--- src/rtl/food_placer.sv ---
// -----------------------------------------------------------------------------
// food_placer
//   Turns the free-running 16-bit LFSR word into a free food cell on the snake
//   playfield. On request it samples random words, rejects candidates that are
//   off the board or occupied (checked through a 1-cycle-latency occupancy read
//   port) and reports either a placed cell or a failure after MAX_TRIES tries.
//
// Optional build macro: FOOD_SCAN_FALLBACK_EN
//   When defined, running out of random tries starts a row-major scan of the
//   whole board (x fastest, one cell per issue/check pair) instead of failing.
//
// Ports:
//   clk         system clock
//   reset_n     asynchronous active-low reset
//   rand_num    random word, new value every clk
//   place_req   request a new food cell (sampled only while idle)
//   occ_rd_en   occupancy read strobe
//   occ_x/occ_y occupancy read address (always the current candidate)
//   occ_data    occupied flag, valid the cycle after occ_rd_en
//   food_x/y    current food cell (holds last value while food_valid=0)
//   food_valid  food_x/food_y hold a placed food
//   busy        a search is in progress
//   place_done  1-cycle pulse, food placed
//   place_fail  1-cycle pulse, no free cell found
// -----------------------------------------------------------------------------
module food_placer #(
    parameter int GRID_W    = 32,
    parameter int GRID_H    = 24,
    parameter int X_BITS    = 5,
    parameter int Y_BITS    = 5,
    parameter int MAX_TRIES = 64
) (
    input  logic              clk,
    input  logic              reset_n,
    input  logic [15:0]       rand_num,
    input  logic              place_req,
    output logic              occ_rd_en,
    output logic [X_BITS-1:0] occ_x,
    output logic [Y_BITS-1:0] occ_y,
    input  logic              occ_data,
    output logic [X_BITS-1:0] food_x,
    output logic [Y_BITS-1:0] food_y,
    output logic              food_valid,
    output logic              busy,
    output logic              place_done,
    output logic              place_fail
);
    localparam int TW = $clog2(MAX_TRIES) + 1;
    localparam logic [TW-1:0]   MAX_TRIES_L = TW'(MAX_TRIES);
    // One extra bit so that a grid as wide as the full coordinate range
    // still compares correctly.
    localparam logic [X_BITS:0] GRID_W_L = (X_BITS + 1)'(GRID_W);
    localparam logic [Y_BITS:0] GRID_H_L = (Y_BITS + 1)'(GRID_H);
`ifdef FOOD_SCAN_FALLBACK_EN
    localparam logic [X_BITS-1:0] LAST_X = X_BITS'(GRID_W - 1);
    localparam logic [Y_BITS-1:0] LAST_Y = Y_BITS'(GRID_H - 1);
`endif

    typedef enum logic [2:0] {
        ST_IDLE   = 3'd0,
        ST_SAMPLE = 3'd1,
        ST_ISSUE  = 3'd2,
        ST_CHECK  = 3'd3,
        ST_FAIL   = 3'd4
`ifdef FOOD_SCAN_FALLBACK_EN
        ,
        ST_SCAN_ISSUE = 3'd5,
        ST_SCAN_CHECK = 3'd6
`endif
    } state_t;

    state_t            state_reg, state_next;
    logic [TW-1:0]     tries_reg, tries_next, tries_inc;
    logic [X_BITS-1:0] cand_x_reg, cand_x_next;
    logic [Y_BITS-1:0] cand_y_reg, cand_y_next;
    logic [X_BITS-1:0] food_x_reg, food_x_next;
    logic [Y_BITS-1:0] food_y_reg, food_y_next;
    logic              food_valid_reg, food_valid_next;
    logic              place_done_reg, place_done_next;
    logic              exhausted;

    // Direct bit-field mapping of the random word; no modulo folding.
    logic [X_BITS-1:0] rand_x;
    logic [Y_BITS-1:0] rand_y;
    logic              rand_in_range;
    assign rand_x        = rand_num[X_BITS-1:0];
    assign rand_y        = rand_num[X_BITS+Y_BITS-1:X_BITS];
    assign rand_in_range = ({1'b0, rand_x} < GRID_W_L) && ({1'b0, rand_y} < GRID_H_L);

    // Upper random bits beyond the coordinate fields are deliberately ignored.
    logic unused_rand_bits;
    assign unused_rand_bits = ^rand_num;

    assign tries_inc = tries_reg + 1'b1;

    always_comb begin
        state_next      = state_reg;
        tries_next      = tries_reg;
        cand_x_next     = cand_x_reg;
        cand_y_next     = cand_y_reg;
        food_x_next     = food_x_reg;
        food_y_next     = food_y_reg;
        food_valid_next = food_valid_reg;
        place_done_next = 1'b0;
        exhausted       = 1'b0;

        case (state_reg)
            ST_IDLE: begin
                if (place_req) begin
                    food_valid_next = 1'b0;
                    tries_next      = '0;
                    state_next      = ST_SAMPLE;
                end
            end
            ST_SAMPLE: begin
                if (rand_in_range) begin
                    cand_x_next = rand_x;
                    cand_y_next = rand_y;
                    state_next  = ST_ISSUE;
                end else begin
                    tries_next = tries_inc;
                    exhausted  = (tries_inc == MAX_TRIES_L);
                end
            end
            ST_ISSUE: begin
                state_next = ST_CHECK;
            end
            ST_CHECK: begin
                if (!occ_data) begin
                    food_x_next     = cand_x_reg;
                    food_y_next     = cand_y_reg;
                    food_valid_next = 1'b1;
                    place_done_next = 1'b1;
                    state_next      = ST_IDLE;
                end else begin
                    tries_next = tries_inc;
                    exhausted  = (tries_inc == MAX_TRIES_L);
                    state_next = ST_SAMPLE;
                end
            end
            ST_FAIL: begin
                state_next = ST_IDLE;
            end
`ifdef FOOD_SCAN_FALLBACK_EN
            ST_SCAN_ISSUE: begin
                state_next = ST_SCAN_CHECK;
            end
            ST_SCAN_CHECK: begin
                if (!occ_data) begin
                    food_x_next     = cand_x_reg;
                    food_y_next     = cand_y_reg;
                    food_valid_next = 1'b1;
                    place_done_next = 1'b1;
                    state_next      = ST_IDLE;
                end else if (cand_x_reg != LAST_X) begin
                    cand_x_next = cand_x_reg + 1'b1;
                    state_next  = ST_SCAN_ISSUE;
                end else if (cand_y_reg != LAST_Y) begin
                    cand_x_next = '0;
                    cand_y_next = cand_y_reg + 1'b1;
                    state_next  = ST_SCAN_ISSUE;
                end else begin
                    state_next = ST_FAIL;
                end
            end
`endif
            default: begin
                state_next = ST_IDLE;
            end
        endcase

        // Random attempts used up: fall back to the board scan when built
        // in, otherwise report failure.
        if (exhausted) begin
`ifdef FOOD_SCAN_FALLBACK_EN
            cand_x_next = '0;
            cand_y_next = '0;
            state_next  = ST_SCAN_ISSUE;
`else
            state_next  = ST_FAIL;
`endif
        end
    end

    always_ff @(posedge clk or negedge reset_n) begin
        if (!reset_n) begin
            state_reg      <= ST_IDLE;
            tries_reg      <= '0;
            cand_x_reg     <= '0;
            cand_y_reg     <= '0;
            food_x_reg     <= '0;
            food_y_reg     <= '0;
            food_valid_reg <= 1'b0;
            place_done_reg <= 1'b0;
        end else begin
            state_reg      <= state_next;
            tries_reg      <= tries_next;
            cand_x_reg     <= cand_x_next;
            cand_y_reg     <= cand_y_next;
            food_x_reg     <= food_x_next;
            food_y_reg     <= food_y_next;
            food_valid_reg <= food_valid_next;
            place_done_reg <= place_done_next;
        end
    end

`ifdef FOOD_SCAN_FALLBACK_EN
    assign occ_rd_en = (state_reg == ST_ISSUE) || (state_reg == ST_SCAN_ISSUE);
`else
    assign occ_rd_en = (state_reg == ST_ISSUE);
`endif
    assign occ_x      = cand_x_reg;
    assign occ_y      = cand_y_reg;
    assign food_x     = food_x_reg;
    assign food_y     = food_y_reg;
    assign food_valid = food_valid_reg;
    assign busy       = (state_reg != ST_IDLE);
    assign place_done = place_done_reg;
    assign place_fail = (state_reg == ST_FAIL);

endmodule

--- config.mk ---
export PLATFORM = ihp-sg13g2
export DESIGN_NAME = food_placer
export DESIGN_NICKNAME = d
export VERILOG_FILES = /design/src/rtl/food_placer.sv
export SDC_FILE = /design/constraint.sdc
export NUM_CORES = 1
export LEC_CHECK = 0
export BUFFER_PORTS_ARGS = -buffer_cell sg13g2_buf_2
export CORE_AREA = 18 18 92 95
export CTS_BUF_LIST = sg13g2_buf_8
export DETAILED_ROUTE_END_ITERATION = 12
export DIE_AREA = 0 0 110 113
export GPL_ROUTABILITY_DRIVEN = 0
export GPL_TIMING_DRIVEN = 1
export PLACE_DENSITY_LB_ADDON = 0.1
export SLEW_MARGIN = 25
export SYNTH_ARGS = -nofsm -noshare
export SYNTH_HDL_FRONTEND = slang
export SYNTH_SLANG_ARGS = --single-unit
export TNS_END_PERCENT = 20
--- constraint.sdc ---
create_clock -name clk -period 1.7 [get_ports clk]
set_clock_uncertainty 0.1 [all_clocks]
set_input_delay 0.255 -clock clk [delete_from_list [all_inputs] [get_ports clk]]
set_output_delay 0.255 -clock clk [all_outputs]
set_load 0.005 [all_outputs]
--- ihp-sg13g2_excerpts/config.mk ---
# Some lines of ihp-sg13g2/config.mk
# A value set with ?= is a default, which the design's own settings replace.
export DONT_USE_CELLS += \
sg13g2_lgcp_1 \
sg13g2_sighold \
sg13g2_slgcp_1 \
sg13g2_dfrbp_2
export IO_PLACER_V ?= Metal2
export IO_PLACER_H ?= Metal3
export MIN_ROUTING_LAYER    ?= Metal2
export MAX_ROUTING_LAYER    ?= Metal5
--- ihp-sg13g2_excerpts/tech.lef ---
# Some lines of ihp-sg13g2/lef/sg13g2_tech.lef
LAYER Metal1
  TYPE ROUTING ;
  DIRECTION HORIZONTAL ;
  PITCH 0.42 ;
  WIDTH 0.16 ;
END Metal1
LAYER Metal2
  TYPE ROUTING ;
  DIRECTION VERTICAL ;
  PITCH 0.48 ;
  WIDTH 0.20 ;
END Metal2
LAYER Metal3
  TYPE ROUTING ;
  DIRECTION HORIZONTAL ;
  PITCH 0.42 ;
  WIDTH 0.20 ;
END Metal3
LAYER Metal4
  TYPE ROUTING ;
  DIRECTION VERTICAL ;
  PITCH 0.48 ;
  WIDTH 0.20 ;
END Metal4
LAYER Metal5
  TYPE ROUTING ;
  DIRECTION HORIZONTAL ;
  PITCH 0.42 ;
  WIDTH 0.20 ;
END Metal5
# Some lines of ihp-sg13g2/lef/sg13g2_stdcell.lef
SITE CoreSite
  CLASS CORE ;
  SIZE 0.48 BY 3.78 ;
END CoreSite
--- ihp-sg13g2_excerpts/setRC.tcl ---
# Some lines of ihp-sg13g2/setRC.tcl
# Resistance in kohm and capacitance in pF, per um of wire. Final timing uses extracted values instead.
set_layer_rc -layer Metal2 -resistance 2.53519E-03 -capacitance 1.69121E-04
set_layer_rc -layer Metal3 -resistance 1.54329E-03 -capacitance 1.82832E-04
set_layer_rc -layer Metal4 -resistance 6.31424E-04 -capacitance 1.66454E-04
set_layer_rc -layer Metal5 -resistance 6.84051E-04 -capacitance 8.57431E-05
set_wire_rc -signal -resistance 2.07259E-03 -capacitance 1.73072E-04
set_wire_rc -clock -resistance 2.48603E-03 -capacitance 1.44812E-04
--- ihp-sg13g2_excerpts/cells.lib ---
/* Parts of the Liberty data used for synthesis and timing (excerpt, values as in the source).
   Cells: for some kinds of gate, the type with the most total area after synthesis (run 1). It also
   covers part of the worst setup path after layout (run 1). Delay tables are given for some arcs of
   that path, cut to the rows and columns near its slews and loads. Where several tables fit an
   arc's edges, the slowest sets its delay; tables that set no delay on this path are left out.
   Other cells, attributes and tables are omitted. */
/* ihp-sg13g2/lib/sg13g2_stdcell_typ_1p20V_25C.lib */
library (sg13g2_stdcell_typ_1p20V_25C) {
  delay_model : table_lookup;
  capacitive_load_unit (1,pf);
  leakage_power_unit : "1pW";
  time_unit : "1ns";
  voltage_unit : "1V";
  nom_temperature : 25;
  nom_voltage : 1.2;
  operating_conditions (sg13g2_stdcell_typ_1p20V_25C) {
    process : 1;
    temperature : 25;
    voltage : 1.2;
  }
  lu_table_template (TIMING_DELAY_7x7ds1) {
    variable_1 : input_net_transition;
    variable_2 : total_output_net_capacitance;
  }
  cell (sg13g2_a21oi_1) {
    area : 9.072;
    cell_leakage_power : 114.477;
    pin (Y) {
      direction : "output";
      function : "!((A1*A2)+B1)";
    }
    pin (A1) {
      direction : "input";
      capacitance : 0.00301392;
    }
    pin (A2) {
      direction : "input";
      capacitance : 0.00304949;
    }
    pin (B1) {
      direction : "input";
      capacitance : 0.00287829;
    }
  }
  cell (sg13g2_buf_1) {
    area : 7.2576;
    pin (X) {
      direction : "output";
      function : "A";
      timing () {
        related_pin : "A";
        timing_sense : positive_unate;
        timing_type : combinational;
        cell_fall (TIMING_DELAY_7x7ds1) {
          index_1 ("0.0186, 0.0966, 0.174");
          index_2 ("0.039, 0.0648");
          values ( \
            "0.142774, 0.200168", \
            "0.177085, 0.234525", \
            "0.198522, 0.256115" \
          );
        }
      }
    }
    pin (A) {
      direction : "input";
      capacitance : 0.00226339;
    }
  }
  cell (sg13g2_dfrbpq_1) {
    area : 48.9888;
    cell_leakage_power : 510.516;
    pin (Q) {
      direction : "output";
      function : "IQ";
      timing () {
        related_pin : "CLK";
        timing_sense : non_unate;
        timing_type : rising_edge;
        cell_rise (TIMING_DELAY_7x7ds1) {
          index_1 ("0.0186, 0.0966, 0.174");
          index_2 ("0.0234, 0.039, 0.0648");
          values ( \
            "0.221556, 0.264872, 0.336742", \
            "0.259702, 0.303134, 0.374646", \
            "0.28525, 0.328671, 0.400172" \
          );
        }
      }
    }
    pin (CLK) {
      direction : "input";
      capacitance : 0.00276968;
    }
    pin (D) {
      direction : "input";
      capacitance : 0.00141962;
    }
    pin (RESET_B) {
      direction : "input";
      capacitance : 0.00508666;
    }
    ff (IQ,IQN) {
      clear : "RESET_B'";
      clocked_on : "CLK";
      next_state : "D";
    }
  }
  cell (sg13g2_mux2_1) {
    area : 18.144;
    cell_leakage_power : 246.339;
    pin (X) {
      direction : "output";
      function : "(!S*A0)+(S*A1)";
      timing () {
        related_pin : "S";
        timing_sense : negative_unate;
        timing_type : combinational;
        when : "(A0 * !A1)";
        cell_rise (TIMING_DELAY_7x7ds1) {
          index_1 ("0.174, 0.3294");
          index_2 ("0.001, 0.0234, 0.039");
          values ( \
            "0.169573, 0.238893, 0.282511", \
            "0.198968, 0.268352, 0.312032" \
          );
        }
      }
    }
    pin (A0) {
      direction : "input";
      capacitance : 0.00278055;
    }
    pin (A1) {
      direction : "input";
      capacitance : 0.00288461;
    }
    pin (S) {
      direction : "input";
      capacitance : 0.00505031;
    }
  }
  cell (sg13g2_nand2_1) {
    area : 7.2576;
    cell_leakage_power : 81.2456;
    pin (Y) {
      direction : "output";
      function : "!(A*B)";
      timing () {
        related_pin : "A";
        timing_sense : negative_unate;
        timing_type : combinational;
        cell_fall (TIMING_DELAY_7x7ds1) {
          index_1 ("0.0186, 0.0966, 0.174");
          index_2 ("0.001, 0.0234");
          values ( \
            "0.0301493, 0.124142", \
            "0.0529312, 0.165599", \
            "0.0657727, 0.201198" \
          );
        }
      }
    }
    pin (A) {
      direction : "input";
      capacitance : 0.00288593;
    }
    pin (B) {
      direction : "input";
      capacitance : 0.00297812;
    }
  }
  cell (sg13g2_nor2b_2) {
    area : 12.7008;
    pin (Y) {
      direction : "output";
      function : "!(A+!B_N)";
      timing () {
        related_pin : "B_N";
        timing_sense : positive_unate;
        timing_type : combinational;
        cell_rise (TIMING_DELAY_7x7ds1) {
          index_1 ("0.0966, 0.174");
          index_2 ("0.001, 0.0468");
          values ( \
            "0.116584, 0.252127", \
            "0.14183, 0.278166" \
          );
        }
      }
    }
    pin (A) {
      direction : "input";
      capacitance : 0.00567165;
    }
    pin (B_N) {
      direction : "input";
      capacitance : 0.00268047;
    }
  }
  cell (sg13g2_o21ai_1) {
    area : 9.072;
    cell_leakage_power : 126.64;
    pin (Y) {
      direction : "output";
      function : "!((A1+A2)*B1)";
    }
    pin (A1) {
      direction : "input";
      capacitance : 0.00337155;
    }
    pin (A2) {
      direction : "input";
      capacitance : 0.0033406;
    }
    pin (B1) {
      direction : "input";
      capacitance : 0.00320963;
    }
  }
}
Word-level counts from Yosys, hierarchy flattened
Index checks and enable logic that the tools add are counted.
Widths: inputs -> output; s select.
{"block": "totals", "register_bits": 32, "in_bits": 20, "out_inout_bits": 25, "elab_cells": 48}
{"block": "classes", "add_sub_neg": 1, "order_cmp": 1, "n_eq_ne": 11, "muxes": 17, "bitwise": 1, "reduce_logical": 9}
{"op": "$mux 7", "n": 3}
{"op": "$pmux 7 s3", "n": 1}
{"op": "$pmux 3 s4", "n": 1}
{"op": "$mux 3", "n": 3}
{"op": "$ne 2x2->1 const B", "n": 4}
{"op": "$add 7x1->7 const B", "n": 1}
{"op": "$eq 7x7->1 const B", "n": 1}
{"op": "$mux 1", "n": 7}
{"op": "$eq 3x2->1 const B", "n": 2}
{"op": "$ne 3x3->1 const B", "n": 2}
{"op": "$reduce_and 2->1", "n": 3}
{"op": "$reduce_bool 3->1", "n": 2}
{"op": "$lt 5x5->1 const B", "n": 1}
{"op": "$pmux 1 s2", "n": 2}
{"op": "$reduce_and 4->1", "n": 1}
{"op": "$eq 3x1->1 const B", "n": 1}
{"op": "$eq 3x3->1 const B", "n": 1}
{"op": "$logic_not 3->1", "n": 1}
{"op": "$reduce_and 3->1", "n": 1}
{"op": "$reduce_bool 2->1", "n": 1}
{"op": "$not 1->1", "n": 1}

Depth between registers and ports, before layout
Gate-level depths: netlist (run 1).
{"block": "logic_depth", "word_depth": 6, "mapped_depth": 5, "mapped_depth_nobuf": 4}

Least setup slack after synthesis (run 1)
OpenSTA, ideal clock, no wires.
{"block": "synth_path", "path_kind": "register -> register", "start": "reg state_reg[2]", "end": "reg cand_x_reg[0], in the netlist occ_x[0]", "setup_time_ps": 122, "t_arrival_ps": 835, "required_ps": 1478, "slack_ps": 643, "stages_incl_launch_ff": 4, "path_buffers": 0, "period_less_slack_ps": 1057, "path_cell_list": "dfrbpq_1 -> nand2b_2 -> nor3_2 -> mux2_1"}
{"block": "synth_via", "elab_chain_cells": 2}
{"item": "start: declaration", "line_no": "72", "text": "state_t state_reg, state_next;"}
{"item": "start signal: assignment", "line_no": "196", "text": "state_reg <= state_next;"}
{"item": "$eq 3x1->1", "line_no": "107", "text": "case (state_reg)"}
{"item": "$reduce_and 2->1 (no source line)"}
{"item": "end signal: assignment", "line_no": "198", "text": "cand_x_reg <= cand_x_next;"}
{"item": "end: declaration", "line_no": "74", "text": "logic [X_BITS-1:0] cand_x_reg, cand_x_next;"}
Every way passes these cells.
A chain may end at the register's enable or synchronous reset.

Final worst setup path (run 1)
{"block": "layout_path", "start": "reg state_reg[0]", "end": "reg food_x_reg[2], in the netlist food_x[2]"}
{"block": "layout_via", "elab_chain_cells": 2}
{"item": "$eq 3x2->1", "line_no": "107"}
{"item": "$reduce_and 2->1 (no source line)"}
{"item": "end signal: assignment", "line_no": "200", "text": "food_x_reg <= food_x_next;"}
{"item": "end: declaration", "line_no": "76", "text": "logic [X_BITS-1:0] food_x_reg, food_x_next;"}
Every way passes these cells.

Cells and area after synthesis (run 1), for the excerpt's cell types
{"cell_type": "dfrbpq_1", "n": 32, "total_area_um2": 1567.6}
{"cell_type": "mux2_1", "n": 18, "total_area_um2": 326.6}
{"cell_type": "nand2_1", "n": 11, "total_area_um2": 79.8}
{"cell_type": "o21ai_1", "n": 7, "total_area_um2": 63.5}
{"cell_type": "a21oi_1", "n": 6, "total_area_um2": 54.4}
{"cell_type": "nor2b_2", "n": 1, "total_area_um2": 12.7}
{"cell_type": "types not in the excerpt (21)", "n": 52, "total_area_um2": 504.3}
{"cell_type": "total", "n": 127, "total_area_um2": 2609.0}

Slew, load and delay along the final worst setup path (run 1)
Loads are pin plus wire capacitance. Wire resistance can move a delay away from a plain table lookup.
{"block": "layout_launch", "path_kind": "register -> register", "launch_clk_at_ns": 0.1652}
{"cell_type": "dfrbpq_1", "arc": "CLK->Q", "edges": "rise->rise", "wire_delay_in_ns": 0.0000, "input_slew_ns": 0.0252, "load_pF": 0.0357, "arc_delay_ns": 0.2586}
{"cell_type": "nor2b_2", "arc": "B_N->Y", "edges": "rise->rise", "wire_delay_in_ns": 0.0008, "input_slew_ns": 0.1500, "load_pF": 0.0316, "arc_delay_ns": 0.2246}
{"cell_type": "nand2_1", "arc": "A->Y", "edges": "rise->fall", "wire_delay_in_ns": 0.0002, "input_slew_ns": 0.1541, "load_pF": 0.0215, "arc_delay_ns": 0.1807}
{"cell_type": "buf_1", "arc": "A->X", "edges": "fall->fall", "wire_delay_in_ns": 0.0003, "input_slew_ns": 0.1565, "load_pF": 0.0592, "arc_delay_ns": 0.2378}
{"cell_type": "mux2_1", "arc": "S->X", "edges": "fall->rise", "wire_delay_in_ns": 0.0015, "input_slew_ns": 0.1876, "load_pF": 0.0033, "arc_delay_ns": 0.1792}
{"block": "layout_path_end", "t_arrival_ns": 1.2488, "required_ns": 1.6473, "slack_ns": 0.3985}

==> results of run 1 <==
## cell type report
cell class | instances | area, sq um
clock buffer | 9 | 212
fill | 291 | 2370
inverter | 9 | 49.0
multi-input combinational | 84 | 954
sequential | 32 | 1570
timing repair buffer | 45 | 396
## worst reg2reg max path, stage by stage, from the launching register on
cell,delay (ns)
dfrbpq_1,0.26
nor2b_2,0.23
nand2_1,0.18
buf_1,0.24
mux2_1,0.18
## worst max-delay path by stage
| stage | to | slack, ns | depth (start not counted) |
|---|---|---|---|
| after floorplan | occ_x[0] | 0.64 | 3 |
| after global placement | food_x[1] | 0.44 | 4 |
| after CTS | food_x[1] | 0.39 | 4 |
| final | food_x[2] | 0.40 | 4 |
| after global routing | food_y[1] | 0.32 | 4 |
| after detailed placement | food_x[1] | 0.39 | 4 |
## layer usage
layer	up-vias	track usage
Metal4	0	0
Metal2	482	0.154
Metal3	12	0.0875
Metal5	-	0
Metal1	574	-
## Yosys cell counts (2+ instances only)
| cell type | n | area, sq um |
|---|---|---|
| nor3_1 | 5 | 45.4 |
| nor2_1 | 6 | 43.5 |
| a21o_1 | 4 | 50.8 |
| nand2_1 | 11 | 79.8 |
| a21oi_1 | 6 | 54.4 |
| inv_1 | 9 | 49.0 |
| dfrbpq_1 | 32 | 1570 |
| nand2b_1 | 4 | 36.3 |
| and2_1 | 2 | 18.1 |
| o21ai_1 | 7 | 63.5 |
| a22oi_1 | 3 | 32.5 |
| mux2_1 | 18 | 327 |
| nor2b_1 | 2 | 18.1 |
| nand3_1 | 5 | 45.4 |
## stage by stage
stage	power (W)	area [sq um]	setup slack (ns)	util
after floorplan	0.00204	2610	0.643	-
after CTS	0.00298	3180	0.394	0.573
after global placement	0.00234	2970	0.442	0.534
after detailed placement	0.00237	2970	0.394	0.534
final	0.00295	3180	0.399	0.573
after global routing	0.00310	3180	0.319	0.573
## logic make-up after synthesis
logic type / share of synthesized area
AO/OA/AOI/OAI: 0.0827
multiplexers: 0.125
flip-flops: 0.601
AND/OR/NAND/NOR: 0.158
buffers and inverters: 0.0334
## where the power goes
part / total, W / internal [W] / switching, W
Clock: 0.000588 / 0.000387 / 0.000201
Sequential: 0.00161 / 0.00146 / 0.000146
Combinational: 0.000750 / 0.000418 / 0.000331
==> results.md, run 1 <==
* Status: finished clean
* Final min period at 1.30 ns
* Pin count of the biggest net entering global routing at 9
* Most frequent cells in the layout: buf_2 (38), dfrbpq_1 (32), mux2_1 (18)
* Period utilisation layout at 0.766
* Vias in the first global route at 1168
* Metal4 WL at 36 um
* Metal3 Wirelength at 2.02 mm
* Wire length on Metal2 at 2.68 mm
* Worst path cell trace: nor2b_2 > nand2_1 > buf_1 > mux2_1
* Antenna Cells at 0
* Num ports at 45
* Lkg Pwr at 171 nW
* Hold Fails Final Rpt at 0
* Yosys reg bits at 32
* Reg2reg start: state_reg[0]
* Ratio of cells with drive above 1 in the final layout at 0.285
* Post-synth cell types at 27
* Cells after Synth at 127
* Max Cap Viol at 0
* Clock sinks at 32
* Vias per cell at 5.97
* Tap cell count at 0
* Max clock buf depth at 2
* Critical Path Fanout Max at 8
* Initial antenna violation count at 0
* Row count at 20
* Worst R2R End: food_x[2]
* R2R setup slack at 0.40 ns
* Unrepaired setup endpoints after global routing: false
* CTS H-tree lvls at 3
* Clk Latency, worst-skew pair at 0.17 ns
* Slowest stage cell, crit path: dfrbpq_1
* Max-Slew Margin vs Limit at 0.845
* Max-fanout violation count at 0
* Area Growth Syn to Fin at 21.8%
* Syn_nets at 147
* Primary FF master, synth: dfrbpq_1
* CP startpoint: state_reg[0]
* Tightest Pin Transition at 0.389 ns
* Worst Setup End Kind: register
* Router iterations before antenna repair at 4
* Cell depth of the worst hold path at 2
* Hold EP: occ_y[2]
* WP data required at 1.65 ns
* CTS tree: done
* Final-report setup violation count at 0
* VDD IR max at 6.08 mV
* GR Util All Layers at 0.0579
* Yosys warns at 1
* Synthesized area per cell at 20.5 sq um
* Wire per inst at 26.5 um
* Final setup TNS at 0 ns
* Pwr Density at 927 nW/um^2
* Final HPWL DP at 3.60 mm
* Hold Crit Start: rand_num[7]
* Critical path class: reg -> reg
* First-pass GRT wire length at 7.52 mm
* Post-route ant nets at 0
* Detailed-route via count at 1068
* Cts repair resizes at 0
* Buf+Inv Stages, Crit Path at 1
* Worst EP arrival at 1.25 ns
* Hold buffers post-CTS at 0
* Post-CTS Setup Bufs at 0
* Crit path max-delay family: simple AND/OR/NAND/NOR gates
* Placed insts at 170
* Total grt overflow at 0
* DIE AREA at 12400 sq um
* Die width at 110 um
* DR iter-0 viols at 40
* Slew Limit Fails at 0
* Root buffer cell: buf_8
* Die Ht at 113 um
* Finished Layout Cells at 179
* DR top layer: Metal4
* Core area at 5550 sq um
* Commonest non-fill, non-tap cell in the layout: buf_2
* Max FFs per register at 7
* Clk slew on worst S/H paths at 0.03 ns
* Starting Density at 0.470
* R2R cell count at 4
* Port-buffer cells at 38
* Cts bufs inserted at 9
* Hold Slack at 0.178 ns
* CP max stage delay at 0.26 ns
* Class of the worst hold path: in -> reg
* Routed wire length at 4.74 mm
* Synth Cell Area at 2610 sq um
* Nets at 201
* Fmax at 768 MHz
* Register area share after synthesis at 0.601
* Startpoint class of the critical path: register
* Drt drc at 0
(Power assumes the default switching activity.)
==> run 2: changes to the inputs <==
Settings changed: CORE_AREA 18 18 92 95 to 18 18 93 96, DIE_AREA 0 0 110 113 to 0 0 111 114.
Clock period 1.7 ns to 1.1 ns, I/O delays scaled along.
==> results.md, run 2 (synthesis results as in run 1) <==
* Max-fanout violation count at 0
* Die Ht at 114 um
* R2R cell count at 4
* GR Util All Layers at 0.0544
* Lkg Pwr at 172 nW
* Post-CTS Setup Bufs at 0
* DP Worst Slack at 0.00615 ns
* Unrepaired setup endpoints after global routing: false
* Max clock buf depth at 2
* Port-buffer cells at 38
* Worst EP arrival at 0.97 ns
* Starting Density at 0.464
* Status: finished clean
* Root buffer cell: buf_8
* Critical path class: reg -> reg
* Clk slew on worst S/H paths at 0.03 ns
* Total grt overflow at 0
* VDD IR max at 9.92 mV
* First-pass GRT wire length at 7.24 mm
* Clk Latency, worst-skew pair at 0.16 ns
* Commonest non-fill, non-tap cell in the layout: buf_2
* Clock sinks at 32
* Area Growth Syn to Fin at 25.1%
* Switching Fraction at 0.226
* Post-route ant nets at 0
* Row count at 20
* Final HPWL DP at 3.56 mm
* Final setup TNS at 0 ns
* Combinational power share at 0.262
* Pin count of the biggest net entering global routing at 9
* Die width at 111 um
* Max-Slew Margin vs Limit at 0.906
* Class of the worst hold path: in -> reg
* Num ports at 45
* Ratio of cells with drive above 1 in the final layout at 0.333
* Psw at 0.00104 W
* Worst setup margin at 0.0831 ns
* Worst R2R End: tries_reg[5]
* Cts bufs inserted at 9
* Routed wire length at 4.56 mm
* Tightest Pin Transition at 0.236 ns
* CTS tree: done
* Hold Fails Final Rpt at 0
* Slew Limit Fails at 0
* Detailed-route via count at 1094
* Slowest stage cell, crit path: dfrbpq_1
* Cell depth of the worst hold path at 2
* Vias per cell at 5.88
* Register share of total power at 0.540
* CTS H-tree lvls at 3
* Final min period at 1.02 ns
* Final-report setup violation count at 0
* Most frequent cells in the layout: buf_2 (42), dfrbpq_1 (29), mux2_1 (18)
* Max Cap Viol at 0
* DR iter-0 viols at 47
* Tap cell count at 0
* WP data required at 1.05 ns
* Hold EP: occ_x[0]
* CP max stage delay at 0.23 ns
* Cell-internal power at 0.00357 W
* Hold Crit Start: rand_num[0]
* Router iterations before antenna repair at 4
* Max FFs per register at 7
* Vias in the first global route at 1154
* Reg2reg start: tries_reg[0]
* Period utilisation layout at 0.924
* Pwr Density at 1410 nW/um^2
* Core area at 5620 sq um
* R2R setup slack at 0.08 ns
* Worst Setup End Kind: register
* Clock Power Share at 0.198
* Wire per inst at 24.5 um
* Startpoint class of the critical path: register
* Critical Path Fanout Max at 5
* Antenna Cells at 0
* Fmax at 983 MHz
* Nets at 208
* Worst path cell trace: nand4_1 > o21ai_1 > nand3_1 > a21o_1
* DIE AREA at 12700 sq um
* Initial antenna violation count at 0
* Drt drc at 0
* Hold Slack at 0.0886 ns
## run 2: cell count changes in the layout (fill, tap and decap cells not counted)
| cell | before | now |
|---|---|---|
| buf_1 | 7 | 8 |
| buf_2 | 38 | 42 |
| buf_4 | 0 | 2 |
| dfrbpq_1 | 32 | 29 |
| dfrbpq_2 | 0 | 3 |
| nand2_1 | 11 | 9 |
| nand2_2 | 1 | 3 |
## run 2: power groups by stage
stage	clock network [W]	registers, W	logic, W
after floorplan	0	0.00246	0.000695
after global placement	0	0.00247	0.00120
after detailed placement	0	0.00249	0.00121
after CTS	0.000928	0.00248	0.00122
after global routing	0.000973	0.00253	0.00134
final	0.000911	0.00249	0.00121
## run 2: cell type report
class / count / area [sq um]
timing repair buffer: 52 / 468
multi-input combinational: 84 / 962
inverter: 9 / 49.0
clock buffer: 9 / 212
fill: 288 / 2360
sequential: 32 / 1570
## run 2: stage by stage
stage,area (sq um),power (W),util,std cells
finish,3260,0.00461,0.580,186
global route,3260,0.00485,0.580,186
CTS,3250,0.00463,0.577,186
detailed placement,3030,0.00370,0.539,177
global placement,3030,0.00367,0.539,177
floorplan,2610,0.00316,-,127
## run 2: what timing repair did
item,4_1_cts,5_1_grt
hold buffers,0,0
resized for setup,0,8
setup endpoints to repair,0,17
## run 2: layer usage
metal   global-route usage  up-vias  wire length [um]
Metal5                   0        -                 0
Metal4                   0        0                28
Metal3              0.0842        7              2090
Metal2               0.142      500              2440
Metal1                   -      587                 -
## run 2: critical path, delay by kind of cell, from the launching register on
kind | cells | cell delay (ns)
simple gates | 2 | 0.31
compound gates | 2 | 0.27
flops | 1 | 0.23
## run 2: worst max-delay path by stage
stage / from / endpoint / slack [ns] / cells past startpoint
6_report: tries_reg[0] / tries_reg[5] / 0.08 / 4
5_1_grt: tries_reg[0] / tries_reg[6] / 0.002 / 4
4_1_cts: state_reg[1] / tries_reg[4] / 0.001 / 5
3_5_place_dp: state_reg[1] / tries_reg[4] / 0.006 / 5
3_3_place_gp: state_reg[1] / tries_reg[0] / 0.02 / 5
2_1_floorplan: state_reg[2] / occ_x[0] / 0.04 / 3
==> run 3: changes to the inputs <==
Settings changed: ABC_CLOCK_PERIOD_IN_PS set to 1100, CORE_AREA 18 18 93 96 to 20 20 95 98, DIE_AREA 0 0 111 114 to 0 0 115 118.
==> results.md, run 3 (synthesis results as in run 1) <==
* Final Instance Area at 3270 sq um
* Switching Fraction at 0.233
* Die Ht at 118 um
* Router iterations before antenna repair at 4
* Routed wire length at 4.92 mm
* Antenna Cells at 0
* Max-Slew Margin vs Limit at 0.907
* DR iter-0 viols at 53
* CP max stage delay at 0.21 ns
* Max Cap Viol at 0
* Nets at 210
* Clock sinks at 32
* Total grt overflow at 0
* Ratio of cells with drive above 1 in the final layout at 0.314
* Unrepaired setup endpoints after global routing: true
* Final-report setup violation count at 0
* Num ports at 45
* R2R setup slack at 0.06 ns
* Max-fanout violation count at 0
* CTS H-tree lvls at 3
* Clock Power Share at 0.198
* Critical Path Fanout Max at 8
* Psw at 0.00108 W
* Worst R2R End: tries_reg[5]
* Worst EP arrival at 0.99 ns
* Combinational power share at 0.267
* Post-DP Area at 3040 sq um
* Class of the worst hold path: in -> reg
* Hold buffers post-CTS at 0
* GR Util All Layers at 0.0534
* R2R cell count at 5
* Register area at 1570 sq um
* Layout fillers at 284
* Max FFs per register at 7
* Most frequent cells in the layout: buf_2 (41), dfrbpq_1 (31), mux2_1 (18)
* Final HPWL DP at 3.76 mm
* Core area at 5340 sq um
* Post-route ant nets at 0
* Buf+Inv Stages, Crit Path at 1
* Tightest Pin Transition at 0.234 ns
* Clk slew on worst S/H paths at 0.02 ns
* Fmax at 964 MHz
* CTS tree: done
* Die width at 115 um
* Drt drc at 0
* Vias per cell at 5.86
* Post-CTS Setup Bufs at 0
* Hold EP: occ_y[1]
* Cts repair resizes at 0
* Lkg Pwr at 150 nW
* Area Growth Syn to Fin at 25.4%
* Root buffer cell: buf_8
* Vias in the first global route at 1173
* First-pass GRT wire length at 7.60 mm
* Cts bufs inserted at 9
* Crit path max-delay family: compound AO/OA/AOI/OAI gates
* Slowest stage cell, crit path: dfrbpq_2
* Port-buffer cells at 38
* Hold Crit Start: rand_num[6]
* Tap cell count at 0
* Hold Fails Final Rpt at 0
* Cell-internal power at 0.00356 W
* Detailed-route via count at 1102
* Commonest non-fill, non-tap cell in the layout: buf_2
* Max clock buf depth at 2
* Slew Limit Fails at 0
* Initial antenna violation count at 0
* Pin count of the biggest net entering global routing at 9
* Worst path cell trace: buf_1 > nand2_1 > a21o_2 > nor4_1 > a21o_1
* Final setup TNS at 0 ns
* Cell depth of the worst hold path at 2
* DIE AREA at 13600 sq um
* Final min period at 1.04 ns
* Wire per inst at 26.2 um
* Pwr Density at 1420 nW/um^2
* Reg2reg start: state_reg[1]
* WP data required at 1.05 ns
* Multi-input logic area at 960 sq um
* Row count at 19
* Clk Latency, worst-skew pair at 0.17 ns
* Startpoint class of the critical path: register
* Starting Density at 0.488
* Critical path class: reg -> reg
* Worst Setup End Kind: register
* Register share of total power at 0.535
* VDD IR max at 6.59 mV
* Status: finished clean
* Period utilisation layout at 0.943
## run 3: metrics by stage
step           std cells  setup slack, ns  power (W)  utilization  hold WS [ns]
6_report             188           0.0627    0.00464        0.612        0.0880
5_1_grt              188          -0.0321    0.00489        0.612        0.0812
4_1_cts              188          0.00820    0.00468        0.610        0.0814
3_5_place_dp         179           0.0289    0.00373        0.570         0.183
3_3_place_gp         178           0.0532    0.00368        0.568         0.191
2_1_floorplan        127           0.0428    0.00316            -         0.157
## run 3: layout make-up
| class | count | area share |
|---|---|---|
| inverters | 9 | 0.0150 |
| multi-input cells | 84 | 0.293 |
| flip-flops and latches | 32 | 0.480 |
| clock buffers | 9 | 0.0649 |
| repair buffers | 54 | 0.147 |
## run 3: how the worst max path moves through the flow
stage                 startpoint  slack, ns            to  depth (start not counted)
floorplan           state_reg[2]       0.04      occ_x[0]                          3
CTS                 state_reg[1]      0.008  tries_reg[3]                          5
finish              state_reg[1]       0.06  tries_reg[5]                          5
detailed placement  state_reg[1]       0.03  tries_reg[0]                          5
global placement    state_reg[1]       0.05  tries_reg[3]                          5
global route        state_reg[1]      -0.03  tries_reg[5]                          5
## run 3: power groups by stage
stage | Sequential [W] | Clock, W | Combinational (W)
final | 0.00248 | 0.000921 | 0.00124
after floorplan | 0.00246 | 0 | 0.000695
after detailed placement | 0.00249 | 0 | 0.00124
after CTS | 0.00248 | 0.000942 | 0.00125
after global placement | 0.00247 | 0 | 0.00121
after global routing | 0.00253 | 0.000987 | 0.00137
## run 3: layer usage
layer / wire length [um] / global-route usage
Metal4: 80 / 0
Metal3: 2110 / 0.0760
Metal5: 0 / 0
Metal2: 2730 / 0.144
